--- src/rtl/call_ret_seq.sv ---
// call_ret_seq: bit-serial return-stack call/return sequencer; define CALL_STACK_WRAP_EN to let full-stack calls overwrite the oldest entry
module call_ret_seq #(
  parameter int PC_W  = 4,
  parameter int DEPTH = 4
) (
  input  logic            clk,
  input  logic            rst,
  input  logic            call,
  input  logic            ret_req,
  input  logic [PC_W-1:0] pc_in,
  input  logic            flag_clr,
  output logic            busy,
  output logic            done,
  output logic [PC_W-1:0] pc_out,
  output logic            pc_valid,
  output logic            ovf,
  output logic            unf,
  output logic            stk_in,
  output logic            stk_push,
  output logic            stk_pop,
  input  logic            stk_bit
);
  localparam int KW = $clog2(2 * PC_W);
  localparam int LW = $clog2(DEPTH + 1);
  localparam logic [KW-1:0] K_LAST = KW'(2 * PC_W - 1);
  localparam logic [LW-1:0] L_MAX = LW'(DEPTH);
`ifdef CALL_STACK_WRAP_EN
  localparam bit WRAP = 1'b1;
`else
  localparam bit WRAP = 1'b0;
`endif
  typedef enum logic [1:0] {IDLE, PUSH, POP, DONE} state_t;
  state_t state_q, state_d;
  logic [KW-1:0] k_q, k_d;
  logic [LW-1:0] lvl_q, lvl_d;
  logic [PC_W-1:0] pc_lat_q, pc_lat_d, shift_q, shift_d, pc_out_q, pc_out_d;
  logic busy_q, busy_d, done_q, done_d, pc_valid_q, pc_valid_d;
  logic ovf_q, ovf_d, unf_q, unf_d;
  logic stk_in_q, stk_in_d, stk_push_q, stk_push_d, stk_pop_q, stk_pop_d;
  logic set_ovf, set_unf, full;
  logic [KW-2:0] pidx, half_d;
  assign full   = lvl_q == L_MAX;
  assign pidx   = (KW-1)'(PC_W - 1) - k_q[KW-1:1];
  assign half_d = k_d[KW-1:1];
  // Next-state logic; strobes and status are derived from the next state so every output is a flop
  always_comb begin
    state_d    = state_q;
    k_d        = k_q;
    lvl_d      = lvl_q;
    pc_lat_d   = pc_lat_q;
    shift_d    = shift_q;
    pc_out_d   = pc_out_q;
    pc_valid_d = 1'b0;
    set_ovf    = 1'b0;
    set_unf    = 1'b0;
    if (state_q == IDLE || state_q == DONE) begin
      state_d = IDLE;
      k_d     = '0;
      if (call) begin
        set_ovf  = full;
        state_d  = (!full || WRAP) ? PUSH : DONE;
        pc_lat_d = (!full || WRAP) ? pc_in : pc_lat_q;
      end else if (ret_req) begin
        set_unf = lvl_q == '0;
        state_d = set_unf ? DONE : POP;
      end
    end else begin
      k_d = k_q + 1'b1;
      if (state_q == POP && k_q[0]) shift_d[pidx] = stk_bit;
      if (k_q == K_LAST) begin
        state_d = DONE;
        k_d     = '0;
        if (state_q == PUSH) begin
          lvl_d = full ? lvl_q : lvl_q + 1'b1;
        end else begin
          lvl_d      = lvl_q - 1'b1;
          pc_out_d   = shift_d;
          pc_valid_d = 1'b1;
        end
      end
    end
    busy_d     = state_d == PUSH || state_d == POP;
    done_d     = state_d == DONE;
    stk_push_d = state_d == PUSH && !k_d[0];
    stk_pop_d  = state_d == POP && !k_d[0];
    stk_in_d   = stk_push_d ? pc_lat_d[half_d] : stk_in_q;
    ovf_d      = set_ovf | (ovf_q & ~flag_clr);
    unf_d      = set_unf | (unf_q & ~flag_clr);
  end
  // State and registered outputs with synchronous reset
  always_ff @(posedge clk) begin
    if (rst) begin
      state_q    <= IDLE;
      k_q        <= '0;
      lvl_q      <= '0;
      pc_lat_q   <= '0;
      shift_q    <= '0;
      pc_out_q   <= '0;
      busy_q     <= 1'b0;
      done_q     <= 1'b0;
      pc_valid_q <= 1'b0;
      ovf_q      <= 1'b0;
      unf_q      <= 1'b0;
      stk_in_q   <= 1'b0;
      stk_push_q <= 1'b0;
      stk_pop_q  <= 1'b0;
    end else begin
      state_q    <= state_d;
      k_q        <= k_d;
      lvl_q      <= lvl_d;
      pc_lat_q   <= pc_lat_d;
      shift_q    <= shift_d;
      pc_out_q   <= pc_out_d;
      busy_q     <= busy_d;
      done_q     <= done_d;
      pc_valid_q <= pc_valid_d;
      ovf_q      <= ovf_d;
      unf_q      <= unf_d;
      stk_in_q   <= stk_in_d;
      stk_push_q <= stk_push_d;
      stk_pop_q  <= stk_pop_d;
    end
  end
  assign busy     = busy_q;
  assign done     = done_q;
  assign pc_out   = pc_out_q;
  assign pc_valid = pc_valid_q;
  assign ovf      = ovf_q;
  assign unf      = unf_q;
  assign stk_in   = stk_in_q;
  assign stk_push = stk_push_q;
  assign stk_pop  = stk_pop_q;
endmodule

--- config.mk ---
export PLATFORM = ihp-sg13g2
export DESIGN_NAME = call_ret_seq
export DESIGN_NICKNAME = d
export VERILOG_FILES = /design/src/rtl/call_ret_seq.sv
export SDC_FILE = /design/constraint.sdc
export NUM_CORES = 1
export LEC_CHECK = 0
export BUFFER_PORTS_ARGS = -buffer_cell sg13g2_buf_2
export CAP_MARGIN = 30
export CORE_ASPECT_RATIO = 1.4
export CORE_MARGIN = 20
export CORE_UTILIZATION = 45
export CTS_CLUSTER_SIZE = 6
export DETAILED_ROUTE_END_ITERATION = 8
export GPL_TIMING_DRIVEN = 0
export PLACE_DENSITY = 0.66
export SETUP_SLACK_MARGIN = 0.2
export SYNTH_ARGS = -nofsm -noshare
export SYNTH_HDL_FRONTEND = slang
export SYNTH_SLANG_ARGS = --single-unit
--- constraint.sdc ---
create_clock -name clk -period 2.52 [get_ports clk]
set_input_delay 0.504 -clock clk [delete_from_list [all_inputs] [get_ports clk]]
set_output_delay 0.504 -clock clk [all_outputs]
set_load 0.01 [all_outputs]
## Word-level counts from Yosys, hierarchy flattened

Index checks and enable logic that the tools add are counted.

- Bits in registers: 28
- Input bits: 10
- Output and inout bits: 12
- Word-level logic and storage cells: 75

- $add $sub $neg: 4
- Magnitude comparators: 3
- Equal/unequal tests: 9
- Multiplexer cells: 25
- Bitwise logic cells: 8
- Reductions and logical operators: 12

Operator list:

| cell | number |
|---|---|
| $mux 4 | 4 |
| $mux 3 | 4 |
| $mux 2 | 5 |
| $mux 1 | 9 |
| $eq 2x2->1 const B | 4 |
| $add 3x1->3 const B | 2 |
| $eq 3x3->1 const B | 2 |
| $lt 2x3->1 const B | 2 |
| $reduce_and 3->1 | 2 |
| $bwmux 4 | 1 |
| $eq 2x1->1 const B | 2 |
| $logic_and 1x1->1 | 4 |
| $not 1->1 | 4 |
| $logic_not 3->1 | 1 |
| $reduce_or 3->1 | 1 |
| $sub 3x1->3 const B | 1 |
| $and 1x1->1 | 2 |
| $bmux 1 s2 | 1 |
| $demux 1 s2 | 1 |
| $ge 2x1->1 const B | 1 |
| $logic_not 2->1 | 1 |
| $logic_or 1x1->1 | 2 |
| $ne 2x2->1 const B | 1 |
| $or 1x1->1 | 2 |
| 2 further kinds | 2 |

## Longest topological paths before layout

Gate-level depths: netlist of the first run.

- Word-level depth: 7
- Mapped depth: 7

## Worst setup path before layout of the first run

No wires, ideal clock.

- Path kind: input -> register
- From: input port call
- To: register stk_in_q (netlist: stk_in)
- Arrival time: 1.069 ns
- Data required time: 2.396 ns
- Path slack: 1.327 ns
- Cell stages on the path: 5
- Buffers on the path: 0
- Cell sequence: inv_1 a21oi_1 mux2_1 or4_1 a21oi_2

- Word-level cells in the longest chain between the ends: 4
- Elaborated cells between the ends (all ways): 8
- Those cells by class: eq/ne (1); mux (6); reduce/logical (1)

RTL lines:

| item | line | source |
|---|---|---|
| start, declared | 8 | `input logic call,` |
| $mux 4 or $mux 2 (tied branches) | 59 | `if (call) begin` |
| $mux 4 or $mux 2 (tied branches) | 56 | `if (state_q == IDLE \|\| state_q == DONE) begin` |
| $bmux 1 s2 or $eq 2x1->1 (tied branches) | 86, 84 |  |
| $mux 1 (implied by the code) or $logic_and 1x1->1 (tied branches) | 86, 84 |  |
| end signal, assigned | 119 | `stk_in_q <= stk_in_d;` |
| end, declared | 39 | `logic stk_in_q, stk_in_d, stk_push_q, stk_push_d, stk_pop_q, stk_pop_d;` |

Several ways; a longest one is shown, not always the timed one. The select of a mux whose other input is x is not followed.
A chain may end at the register's enable or synchronous reset.

## Final worst setup path of the first run

- From: register state_q[1]
- To: register stk_in_q (netlist: stk_in)

- Word-level cells in the longest chain between the ends: 5
- Elaborated cells between the ends (all ways): 12
- Those cells by class: eq/ne (2); mux (6); reduce/logical (4)

RTL lines:

| item | line | source |
|---|---|---|
| start, declared | 33 | `state_t state_q, state_d;` |
| start signal, assigned | 108 | `state_q <= state_d;` |
| $eq 2x2->1 or $logic_not 2->1 (tied branches) | 56 |  |
| $logic_or 1x1->1 | 56 |  |
| $mux 4, or another cell as far along | 56 |  |
| $bmux 1 s2, or another cell as far along | 86 | `stk_in_d = stk_push_d ? pc_lat_d[half_d] : stk_in_q;` |
| $mux 1 (implied by the code) or $logic_and 1x1->1 (tied branches) | 86, 84 |  |

Several ways; a longest one is shown, not always the timed one. The select of a mux whose other input is x is not followed.

==> results of run 1 <==
[cell usage after synthesis (2+ instances only)]
library cell,n
nand4_1,2
nand2b_1,7
buf_8,3
mux2_1,4
a21oi_1,19
a21o_1,2
buf_1,4
nand2_1,20
dfrbpq_1,27
xnor2_1,5
nand3_1,4
and2_1,4
inv_1,4
o21ai_1,7
a22oi_1,3
nor2_1,10
nor2b_1,9
nor3_1,6
and3_1,3
[worst paths after layout]
kind         cells after the start   endpoint       start  slack [ns]
min reg2reg                      2  pc_out[3]   pc_out[3]        0.30
max                              9     stk_in  state_q[1]        0.94
max reg2reg                      9     stk_in  state_q[1]        0.94
min                              2  pc_out[3]   pc_out[3]        0.30
[through the flow]
step / area (um^2) / hold slack, ns / instances / setup slack, ns
floorplan: 2763 / 0.2729 / 181 / 1.327
global placement: 2945 / 0.2873 / 201 / 1.157
detailed placement: 2988 / 0.2871 / 207 / 0.9338
CTS: 3066 / 0.3000 / 213 / 0.9005
global route: 3066 / 0.3136 / 213 / 0.7788
finish: 3066 / 0.2965 / 213 / 0.9372
[state kept, by name (all words and copies together) (netlist names)]
register,count
busy,1
stk_pop,1
pc_valid,1
ovf,1
done,1
pc_out,4
shift_q,3
lvl_q,3
stk_in,1
stk_push,1
state_q,2
pc_lat_q,4
unf,1
k_q,3
[metal layers]
metal | share of wire, % | routed length, um | GRT usage (%)
Metal5 | 0 | 0 | 0
Metal4 | 3.3 | 137 | 0
Metal3 | 42 | 1733 | 6.492
Metal2 | 55 | 2287 | 13.08
[final cells by class]
| type | count | area [um^2] | share of cell area, % |
|---|---|---|---|
| tie cells | 27 | 196.0 | 6.391 |
| clock inverters | 1 | 5.443 | 0.1775 |
| inverters | 4 | 21.77 | 0.7101 |
| clock buffers | 5 | 72.58 | 2.367 |
| multi-input cells | 115 | 1114 | 36.33 |
| flip-flops and latches | 27 | 1323 | 43.14 |
| plain buffers | 8 | 108.9 | 3.550 |
| repair buffers | 26 | 225.0 | 7.337 |
[worst min-delay path, stage by stage, from the launching register on]
cell and delay, ns:
dfrbpq_1 0.18, nand2_1 0.04, a21oi_1 0.05
[report_power, final]
group / total [mW] / internal (mW) / switching (mW)
clock: 0.163 / 0.0746 / 0.0885
combinational: 0.113 / 0.0531 / 0.0594
sequential: 0.613 / 0.606 / 0.00748
total: 0.889 / 0.733 / 0.155
[logic make-up after synthesis]
group	synth area share [%]
xor+xnor	2.819
flops	51.38
mux	2.819
other cells	0.2819
buf+inv	5.074
simple gates	25.09
compound gates	12.54
==> flow_metrics.py, run 1 <==
metrics = {
    "floorplanning": {
        "floorplan.initialDensity_pct": 48.86,
        "core_area_um2": 5269,
        "die-area_um2": 13460,
        "dieHeight_um": 129.5,
        "nWellTaps": 0,
        "num_io_pins": 22,
        "std_cell_rows": 22,
        "dieWidth_um": 103.9,
    },
    "worst_setup_path": {
        "cp.required_ns": 2.60,
        "crit_type": "register to register",
        "cp_cell_sequence": "buf_8, buf_1, xnor2_1, buf_8, buf_1, and2_1, a22oi_1, or4_1, a21oi_2",
        "cp-end-kind": "register",
        "cp_slowest_cell": "or4_1",
        "critPathMaxFanout": 8,
        "worst-path-buf-inv": 4,
        "arrival_ns": 1.66,
        "max_stage_delay_ns": 0.23,
        "path_delay_family": "buffers and inverters",
        "critPathLaunchType": "register",
    },
    "clocking": {
        "cts_buffer_depth": 2,
        "cts.clk_slew.worst_paths_ns": 0.05,
        "cts_setup_buffers": 0,
        "cts-buffers-inserted": 5,
        "cts_max_level": 2,
        "root_buffer": "buf_4",
        "cts_tree": "done",
        "ctsResizeCount": 0,
        "clkSinkCount": 27,
        "clk_latency_ns": 0.20,
        "ctsHoldBuffers": 0,
    },
    "place": {
        "hpwlAfterDp_um": 3353,
        "io_buffers": 20,
        "globalplace.congestion": 0.4735,
    },
    "sta": {
        "hold_viol": 0,
        "maxSlewViolCount": 0,
        "clock.fmax_mhz": 631.8,
        "worstMarginPinSlew_ns": 0.2322,
        "post-route-period-util_pct": 62.81,
        "rsz0062_at_grt": "false",
        "min_period_ns": 1.583,
        "slew_headroom_pct": 90.74,
        "drv_fanout": 0,
        "fin_skew_ns": 0.007829,
        "setup_viol": 0,
        "tns_ns": 0,
    },
    "yosys": {
        "avgSynthCellArea_um2": 16.61,
        "yosysTopAreaCellShare_pct": 51.38,
        "synthCells": 155,
        "ys_seq_area_share_pct": 51.38,
        "synth-main-ff-cell": "dfrbpq_1",
        "syn_area_um2": 2575,
        "synth_top_area_cell": "dfrbpq_1",
        "synth_area_leaders": "dfrbpq_1 51%, a21oi_1 6.7%, nand2_1 5.6%, nor2b_1 3.2%, mux2_1 2.8%",
        "synthDistinctLibCells": 31,
        "synth_seq_cells": 27,
        "yosys_warnings": 1,
    },
    "drt": {
        "drt-total-wl_um": 4158,
        "first_pass_iters": 4,
        "wire_per_inst_um": 19.52,
        "drc": 0,
        "vias": 1165,
        "drt-vias-per-instance": 5.469,
        "drt_iter0_drc": 51,
        "ant_nets": 0,
    },
    "global_route": {
        "gr-usage-all-layers_pct": 4.642,
        "overflow": 0,
        "grt_max_degree": 9,
        "antenna_found_initial": 0,
        "grt_pass1_vias": 1142,
        "grt_pass1_wl_um": 6753,
    },
    "layout": {
        "area_delta_synth_final_pct": 19.10,
        "layout-drive-gt1-share_pct": 15.96,
        "nets": 224,
        "fillerInstances": 308,
        "final_cell_mix": "27 x dfrbpq_1, 27 x tiehi, 21 x buf_2",
        "final_core_util_pct": 58.20,
        "diodes": 0,
    },
    "pwr": {
        "power_leakage_nw": 146.2,
        "powerDensity_nw_per_um2": 289.9,
        "ir_worst_vdd_v": 0.002396,
        "total_power_mw": 0.8889,
    },
    "job": {
        "cap_violations": 0,
    },
    "run_status": {
        "status": "completed",
    },
    "min_path": {
        "hold_class": "register to register",
    },
}
(Power assumes the default switching activity.)
==> inputs of run 2 (changes only) <==
Settings changed: PLACE_DENSITY 0.66 to 0.69.
Clock period 2.52 ns to 1.4 ns, I/O delays scaled along.
==> run 2 against run 1 <==
  * Count of clock-buffer cells in the layout stayed put
  * Core utilization increased by 3.8 points
  * Sequential share of layout area down 2.6 points
  * Clock power grew 79%
  * Critical endpoint unchanged
==> flow_metrics.py, run 2 (same netlist as run 1, synthesis figures left out) <==
metrics = {
    "layout": {
        "diodes": 0,
        "final_cell_mix": "27 x tiehi, 26 x dfrbpq_1, 23 x buf_2",
        "area_delta_synth_final_pct": 26.92,
        "final_common_cell": "tiehi",
        "layout-drive-gt1-share_pct": 18.94,
        "nets": 238,
    },
    "floorplanning": {
        "std_cell_rows": 22,
        "dieWidth_um": 103.9,
        "core_area_um2": 5269,
        "nWellTaps": 0,
        "num_io_pins": 22,
        "dieHeight_um": 129.5,
        "die-area_um2": 13460,
        "floorplan.initialDensity_pct": 48.86,
    },
    "worst_setup_path": {
        "reg2reg_slack_ns": 0.12,
        "arrival_ns": 1.35,
        "path_delay_family": "buffers and inverters",
        "cp_cell_sequence": "buf_8, buf_16, xnor2_1, buf_8, buf_16, and2_1, a22oi_1, or4_1, a21oi_2",
        "max_stage_delay_ns": 0.22,
        "cp.required_ns": 1.47,
        "worst-path-buf-inv": 4,
        "worst-path-stages": 9,
        "crit_type": "register to register",
        "worst_r2r_path_depth": 9,
        "critPathLaunchType": "register",
        "critPathMaxFanout": 4,
        "r2r_end": "stk_in",
        "cp_slowest_cell": "or4_1",
        "cp-end-kind": "register",
        "reg2reg_from": "state_q[1]",
    },
    "clocking": {
        "cts-buffers-inserted": 5,
        "cts_buffer_depth": 2,
        "cts_tree": "done",
        "clkSinkCount": 27,
        "cts_max_level": 2,
        "root_buffer": "buf_4",
        "cts.clk_slew.worst_paths_ns": 0.05,
        "clk_latency_ns": 0.20,
    },
    "sta": {
        "tns_ns": 0,
        "slew_headroom_pct": 91.27,
        "setup_viol": 0,
        "clock.fmax_mhz": 783.3,
        "rsz0062_at_grt": "true",
        "hold_ws_ns": 0.2483,
        "min_period_ns": 1.277,
        "post-route-period-util_pct": 91.19,
        "maxSlewViolCount": 0,
        "drv_fanout": 0,
        "fin_skew_ns": 0.007736,
        "worstMarginPinSlew_ns": 0.2188,
        "hold_viol": 0,
    },
    "pwr": {
        "powerDensity_nw_per_um2": 509.0,
        "p_sw_mw": 0.2939,
        "p_sw_share_pct": 17.67,
        "ir_worst_vdd_v": 0.003793,
        "p_int_mw": 1.369,
        "power_leakage_nw": 139.5,
        "power.share.sequential_pct": 66.5,
        "p_clk_share_pct": 17.5,
        "combinationalPowerShare_pct": 16.0,
    },
    "min_path": {
        "hold_depth": 3,
        "hold_class": "input pin to register",
        "min-delay-start": "pc_in[3]",
        "min_to": "pc_lat_q[3]",
    },
    "drt": {
        "routed.top_layer": "Metal4",
        "drc": 0,
        "wire_per_inst_um": 20.08,
        "ant_nets": 0,
        "wl_metal2_um": 2633,
        "drt-total-wl_um": 4558,
        "drt-vias-per-instance": 5.379,
        "vias": 1221,
        "metal3WireLength_um": 1741,
        "wl_metal4_um": 182,
        "first_pass_iters": 4,
        "drt_iter0_drc": 95,
    },
    "place": {
        "io_buffers": 20,
        "hpwlAfterDp_um": 3372,
        "globalplace.congestion": 0.4831,
    },
    "global_route": {
        "grt_pass1_vias": 1200,
        "antenna_found_initial": 0,
        "grt_pass1_wl_um": 7092,
        "gr-usage-all-layers_pct": 4.949,
        "overflow": 0,
        "grt_max_degree": 9,
    },
    "job": {
        "cap_violations": 0,
    },
    "run_status": {
        "status": "completed",
    },
}
[run 2: cell types whose count changed in the layout (fill, tap and decap cells not counted)]
cell      previous run  this run
nand2_1             20        19
buf_1               10        19
buf_4                5         6
buf_2               21        23
dfrbpq_2             0         1
nor2_1              10         8
nand2_2              1         2
buf_16               0         2
dfrbpq_1            27        26
nor2_2               1         3
[run 2: area by class of cell]
type	count	area (um^2)
Fill cell	296	2001
Sequential cell	27	1325
Multi-Input combinational cell	115	1125
Timing Repair Buffer	40	413.7
Tie cell	27	196.0
Buffer	8	108.9
Clock buffer	5	72.58
Inverter	4	21.77
Clock inverter	1	5.443
[run 2: how the worst max path moves through the flow]
stage               slack [ns]  endpoint  startpoint
finish                    0.12    stk_in  state_q[1]
floorplan                 0.33    stk_in  state_q[0]
global route              0.06    stk_in  state_q[1]
CTS                       0.11    stk_in  state_q[1]
global placement          0.18    stk_in  state_q[0]
detailed placement       -0.17    stk_in  state_q[1]
[run 2: layer usage]
layer,up-vias,GRT usage (%)
Metal1,670,-
Metal2,525,14.29
Metal3,26,6.681
Metal4,0,0
Metal5,-,0
[run 2: stage by stage]
| step | area [um^2] | util (%) | total power, mW | setup slack [ns] | std cells |
|---|---|---|---|---|---|
| after global placement | 2945 | 55.89 | 1.308 | 0.1792 | 201 |
| after detailed placement | 2988 | 56.71 | 1.320 | -0.1660 | 207 |
| final | 3268 | 62.02 | 1.663 | 0.1234 | 227 |
| after CTS | 3215 | 61.02 | 1.667 | 0.1139 | 222 |
| after floorplan | 2763 | - | 1.260 | 0.3313 | 181 |
| after global routing | 3268 | 62.02 | 1.722 | 0.06118 | 227 |
[run 2: worst reg2reg max path, delay by kind of cell, from the launching register on]
kind	cells	stage delay, ns
flip-flops	1	0.19
buffers and inverters	4	0.34
AO/OA/AOI/OAI	2	0.17
AND/OR/NAND/NOR	2	0.31
XOR/XNOR	1	0.14
[run 2: timing repair]
item	in CTS	in global routing
setup buffers	9	5
pin swaps	5	3
resized for setup	10	4
endpoints found under the setup margin	10	14
hold buffers	0	0
[run 2: power by group through the flow]
stage	clock [mW]	sequential, mW	combinational [mW]
2_1_floorplan	0	1.12	0.140
5_1_grt	0.327	1.11	0.289
3_3_place_gp	0	1.12	0.191
3_5_place_dp	0	1.12	0.201
6_report	0.292	1.11	0.266
4_1_cts	0.305	1.10	0.258
==> inputs of run 3 (changes only) <==
Settings changed: ABC_AREA set to 1, CAP_MARGIN 30 to 20, CORE_ASPECT_RATIO 1.4 to unset, PLACE_DENSITY 0.69 to 0.7.
==> run 3 against run 2 <==
  * Synthesized area decreased by 11%
  * Cell count decreased by 7.5%
  * Routed wire length decreased by 9.7%
  * Final area decreased by 12%
  * Sequential share of layout area increased by 5.4 points
  * Global-route usage decreased by 0.073 points
  * Highest routed layer unchanged
==> flow_metrics.py, run 3 <==
metrics = {
    "worst_setup_path": {
        "critPathMaxFanout": 6,
        "crit_type": "register to register",
        "cp_cell_sequence": "xnor2_1, buf_2, nor2b_1, nand2_1, o21ai_1, nand2_2, nor2_2, nand2_1, nor2b_2, nor2b_2",
        "worst_r2r_path_depth": 10,
        "path_delay_family": "simple AND/OR/NAND/NOR gates",
        "reg2reg_slack_ns": 0.23,
        "cp-end-kind": "register",
        "arrival_ns": 1.25,
        "reg2reg_from": "state_q[1]",
        "critPathLaunchType": "register",
        "cp.required_ns": 1.48,
        "r2r_end": "stk_in",
        "worst-path-buf-inv": 1,
        "max_stage_delay_ns": 0.21,
        "cp_slowest_cell": "dfrbpq_2",
    },
    "drt": {
        "wl_metal2_um": 2421,
        "wire_per_inst_um": 19.60,
        "ant_nets": 0,
        "drt-vias-per-instance": 5.029,
        "drc": 0,
        "wl_metal4_um": 162,
        "first_pass_iters": 4,
        "drt-total-wl_um": 4117,
        "metal3WireLength_um": 1534,
        "drt_iter0_drc": 58,
        "vias": 1056,
    },
    "place": {
        "io_buffers": 21,
        "globalplace.congestion": 0.4878,
        "preCtsSetupSlack_ns": 0.003535,
        "hpwlAfterDp_um": 3173,
        "placed_cells": 196,
    },
    "layout": {
        "fin_cells": 210,
        "area_delta_synth_final_pct": 25.67,
        "nets": 221,
        "final_cell_mix": "27 x tiehi, 25 x dfrbpq_1, 23 x buf_2",
        "layout-drive-gt1-share_pct": 20.00,
        "diodes": 0,
        "final_common_cell": "tiehi",
    },
    "yosys": {
        "synth-xor-area-share_pct": 2.528,
        "synth_comb_area_leader": "simple AND/OR/NAND/NOR gates",
        "ys_top_cells_by_count": "27 x dfrbpq_1, 23 x nor2_1, 20 x nand2_1",
        "yosys_warnings": 1,
        "synth_compound_area_share_pct": 9.556,
        "avgSynthCellArea_um2": 15.73,
        "yosys.area_share.simple_pct": 25.28,
        "synth_seq_cells": 27,
        "synthCells": 146,
        "yosysTopAreaCellShare_pct": 57.58,
        "synthMuxAreaShare_pct": 0,
        "synth_top_area_cell": "dfrbpq_1",
        "post-synth-top-count-cell": "dfrbpq_1",
        "ys_seq_area_share_pct": 57.58,
        "synth-main-ff-cell": "dfrbpq_1",
        "syn_area_um2": 2297,
        "synth_area_leaders": "dfrbpq_1 58%, nor2_1 7.3%, nand2_1 6.3%, a21oi_1 5.9%, nand3_1 4.3%",
        "synthDistinctLibCells": 20,
    },
    "sta": {
        "hold_viol": 0,
        "worstMarginPinSlew_ns": 0.2465,
        "clock.fmax_mhz": 858.1,
        "hold_ws_ns": 0.2240,
        "rsz0062_at_grt": "true",
        "drv_fanout": 0,
        "post-route-period-util_pct": 83.24,
        "fin_ws_ns": 0.2346,
        "tns_ns": 0,
        "slew_headroom_pct": 90.17,
        "setup_viol": 0,
        "maxSlewViolCount": 0,
        "min_period_ns": 1.165,
        "fin_skew_ns": 0.003175,
    },
    "floorplanning": {
        "floorplan.initialDensity_pct": 47.52,
        "num_io_pins": 22,
        "die-area_um2": 12420,
        "core_area_um2": 4834,
        "nWellTaps": 0,
        "std_cell_rows": 18,
        "dieHeight_um": 111.4,
        "dieWidth_um": 111.4,
    },
    "min_path": {
        "min-delay-start": "rst",
        "min_to": "done",
        "hold_class": "input pin to register",
        "hold_depth": 2,
    },
    "clocking": {
        "clkSinkCount": 27,
        "ctsHoldBuffers": 0,
        "cts_buffer_depth": 2,
        "cts.clk_slew.worst_paths_ns": 0.05,
        "cts_max_level": 2,
        "cts_tree": "done",
        "root_buffer": "buf_4",
        "clk_latency_ns": 0.19,
        "cts-buffers-inserted": 5,
    },
    "global_route": {
        "overflow": 0,
        "grt_max_degree": 9,
        "gr-usage-all-layers_pct": 4.877,
        "grt_pass1_vias": 1075,
        "antenna_found_initial": 0,
        "grt_pass1_wl_um": 6609,
    },
    "pwr": {
        "power_leakage_nw": 130.7,
        "powerDensity_nw_per_um2": 618.3,
        "ir_worst_vdd_v": 0.004109,
        "total_power_mw": 1.785,
    },
    "run_status": {
        "status": "completed",
    },
    "job": {
        "cap_violations": 0,
    },
}
## run 3: cell types whose count changed in the layout (fill, tap and decap cells not counted), sizes merged, moves of 4 or more
| cell | previous run | this run |
|---|---|---|
| nor2 | 11 | 23 |
| mux2 | 4 | 0 |
| a21oi | 20 | 15 |
| nor2b | 10 | 4 |
| inv | 5 | 18 |
| buf | 53 | 39 |
| and2 | 4 | 0 |
| nand3 | 4 | 11 |
| nand2b | 7 | 2 |
## run 3: worst max-delay path by stage
stage               startpoint  endpoint  slack, ns  cells past startpoint
CTS                 state_q[1]    stk_in       0.19                     10
detailed placement  state_q[1]    stk_in      0.004                     10
global route        state_q[1]    stk_in       0.17                     10
finish              state_q[1]    stk_in       0.23                     10
global placement    state_q[0]    stk_in       0.02                      8
floorplan           state_q[1]    stk_in       0.26                      9
## run 3: cell families (layout without fill, tap and decap cells)
logic type / Yosys count / after routing
compound gates: 24 / 24
other cells: 1 / 27
flops: 27 / 27
simple gates: 71 / 71
buf+inv: 19 / 57
xor+xnor: 4 / 4
## run 3: per-layer routing
layer / track usage (%) / share of wire [%]
Metal2: 13.80 / 59
Metal3: 6.690 / 37
Metal4: 0 / 3.9
Metal5: 0 / 0
## run 3: power breakdown
group          switching, mW  total [mW]  internal [mW]
logic                  0.192       0.328          0.136
clock network          0.152       0.286          0.134
registers             0.0256        1.17           1.14
## run 3: final cells by class
type / instances / area (um^2)
Timing Repair Buffer: 32 / 281.2
Multi-Input combinational cell: 99 / 894.5
Clock inverter: 1 / 5.443
Buffer: 2 / 14.52
Sequential cell: 27 / 1326
Clock buffer: 5 / 72.58
Fill cell: 271 / 1947
Inverter: 17 / 96.16
Tie cell: 27 / 196.0
## run 3: timing repair
item                                    in CTS  in global routing
endpoints found under the setup margin       2                  8
gates resized for setup                      3                  9
setup buffers                                6                  2
pin swaps                                    3                  2
## run 3: through the flow
stage	instance area [um^2]	util (%)
6_report	2887	59.72
5_1_grt	2887	59.72
4_1_cts	2843	58.82
3_5_place_dp	2698	55.82
3_3_place_gp	2676	55.37
2_1_floorplan	2486	-
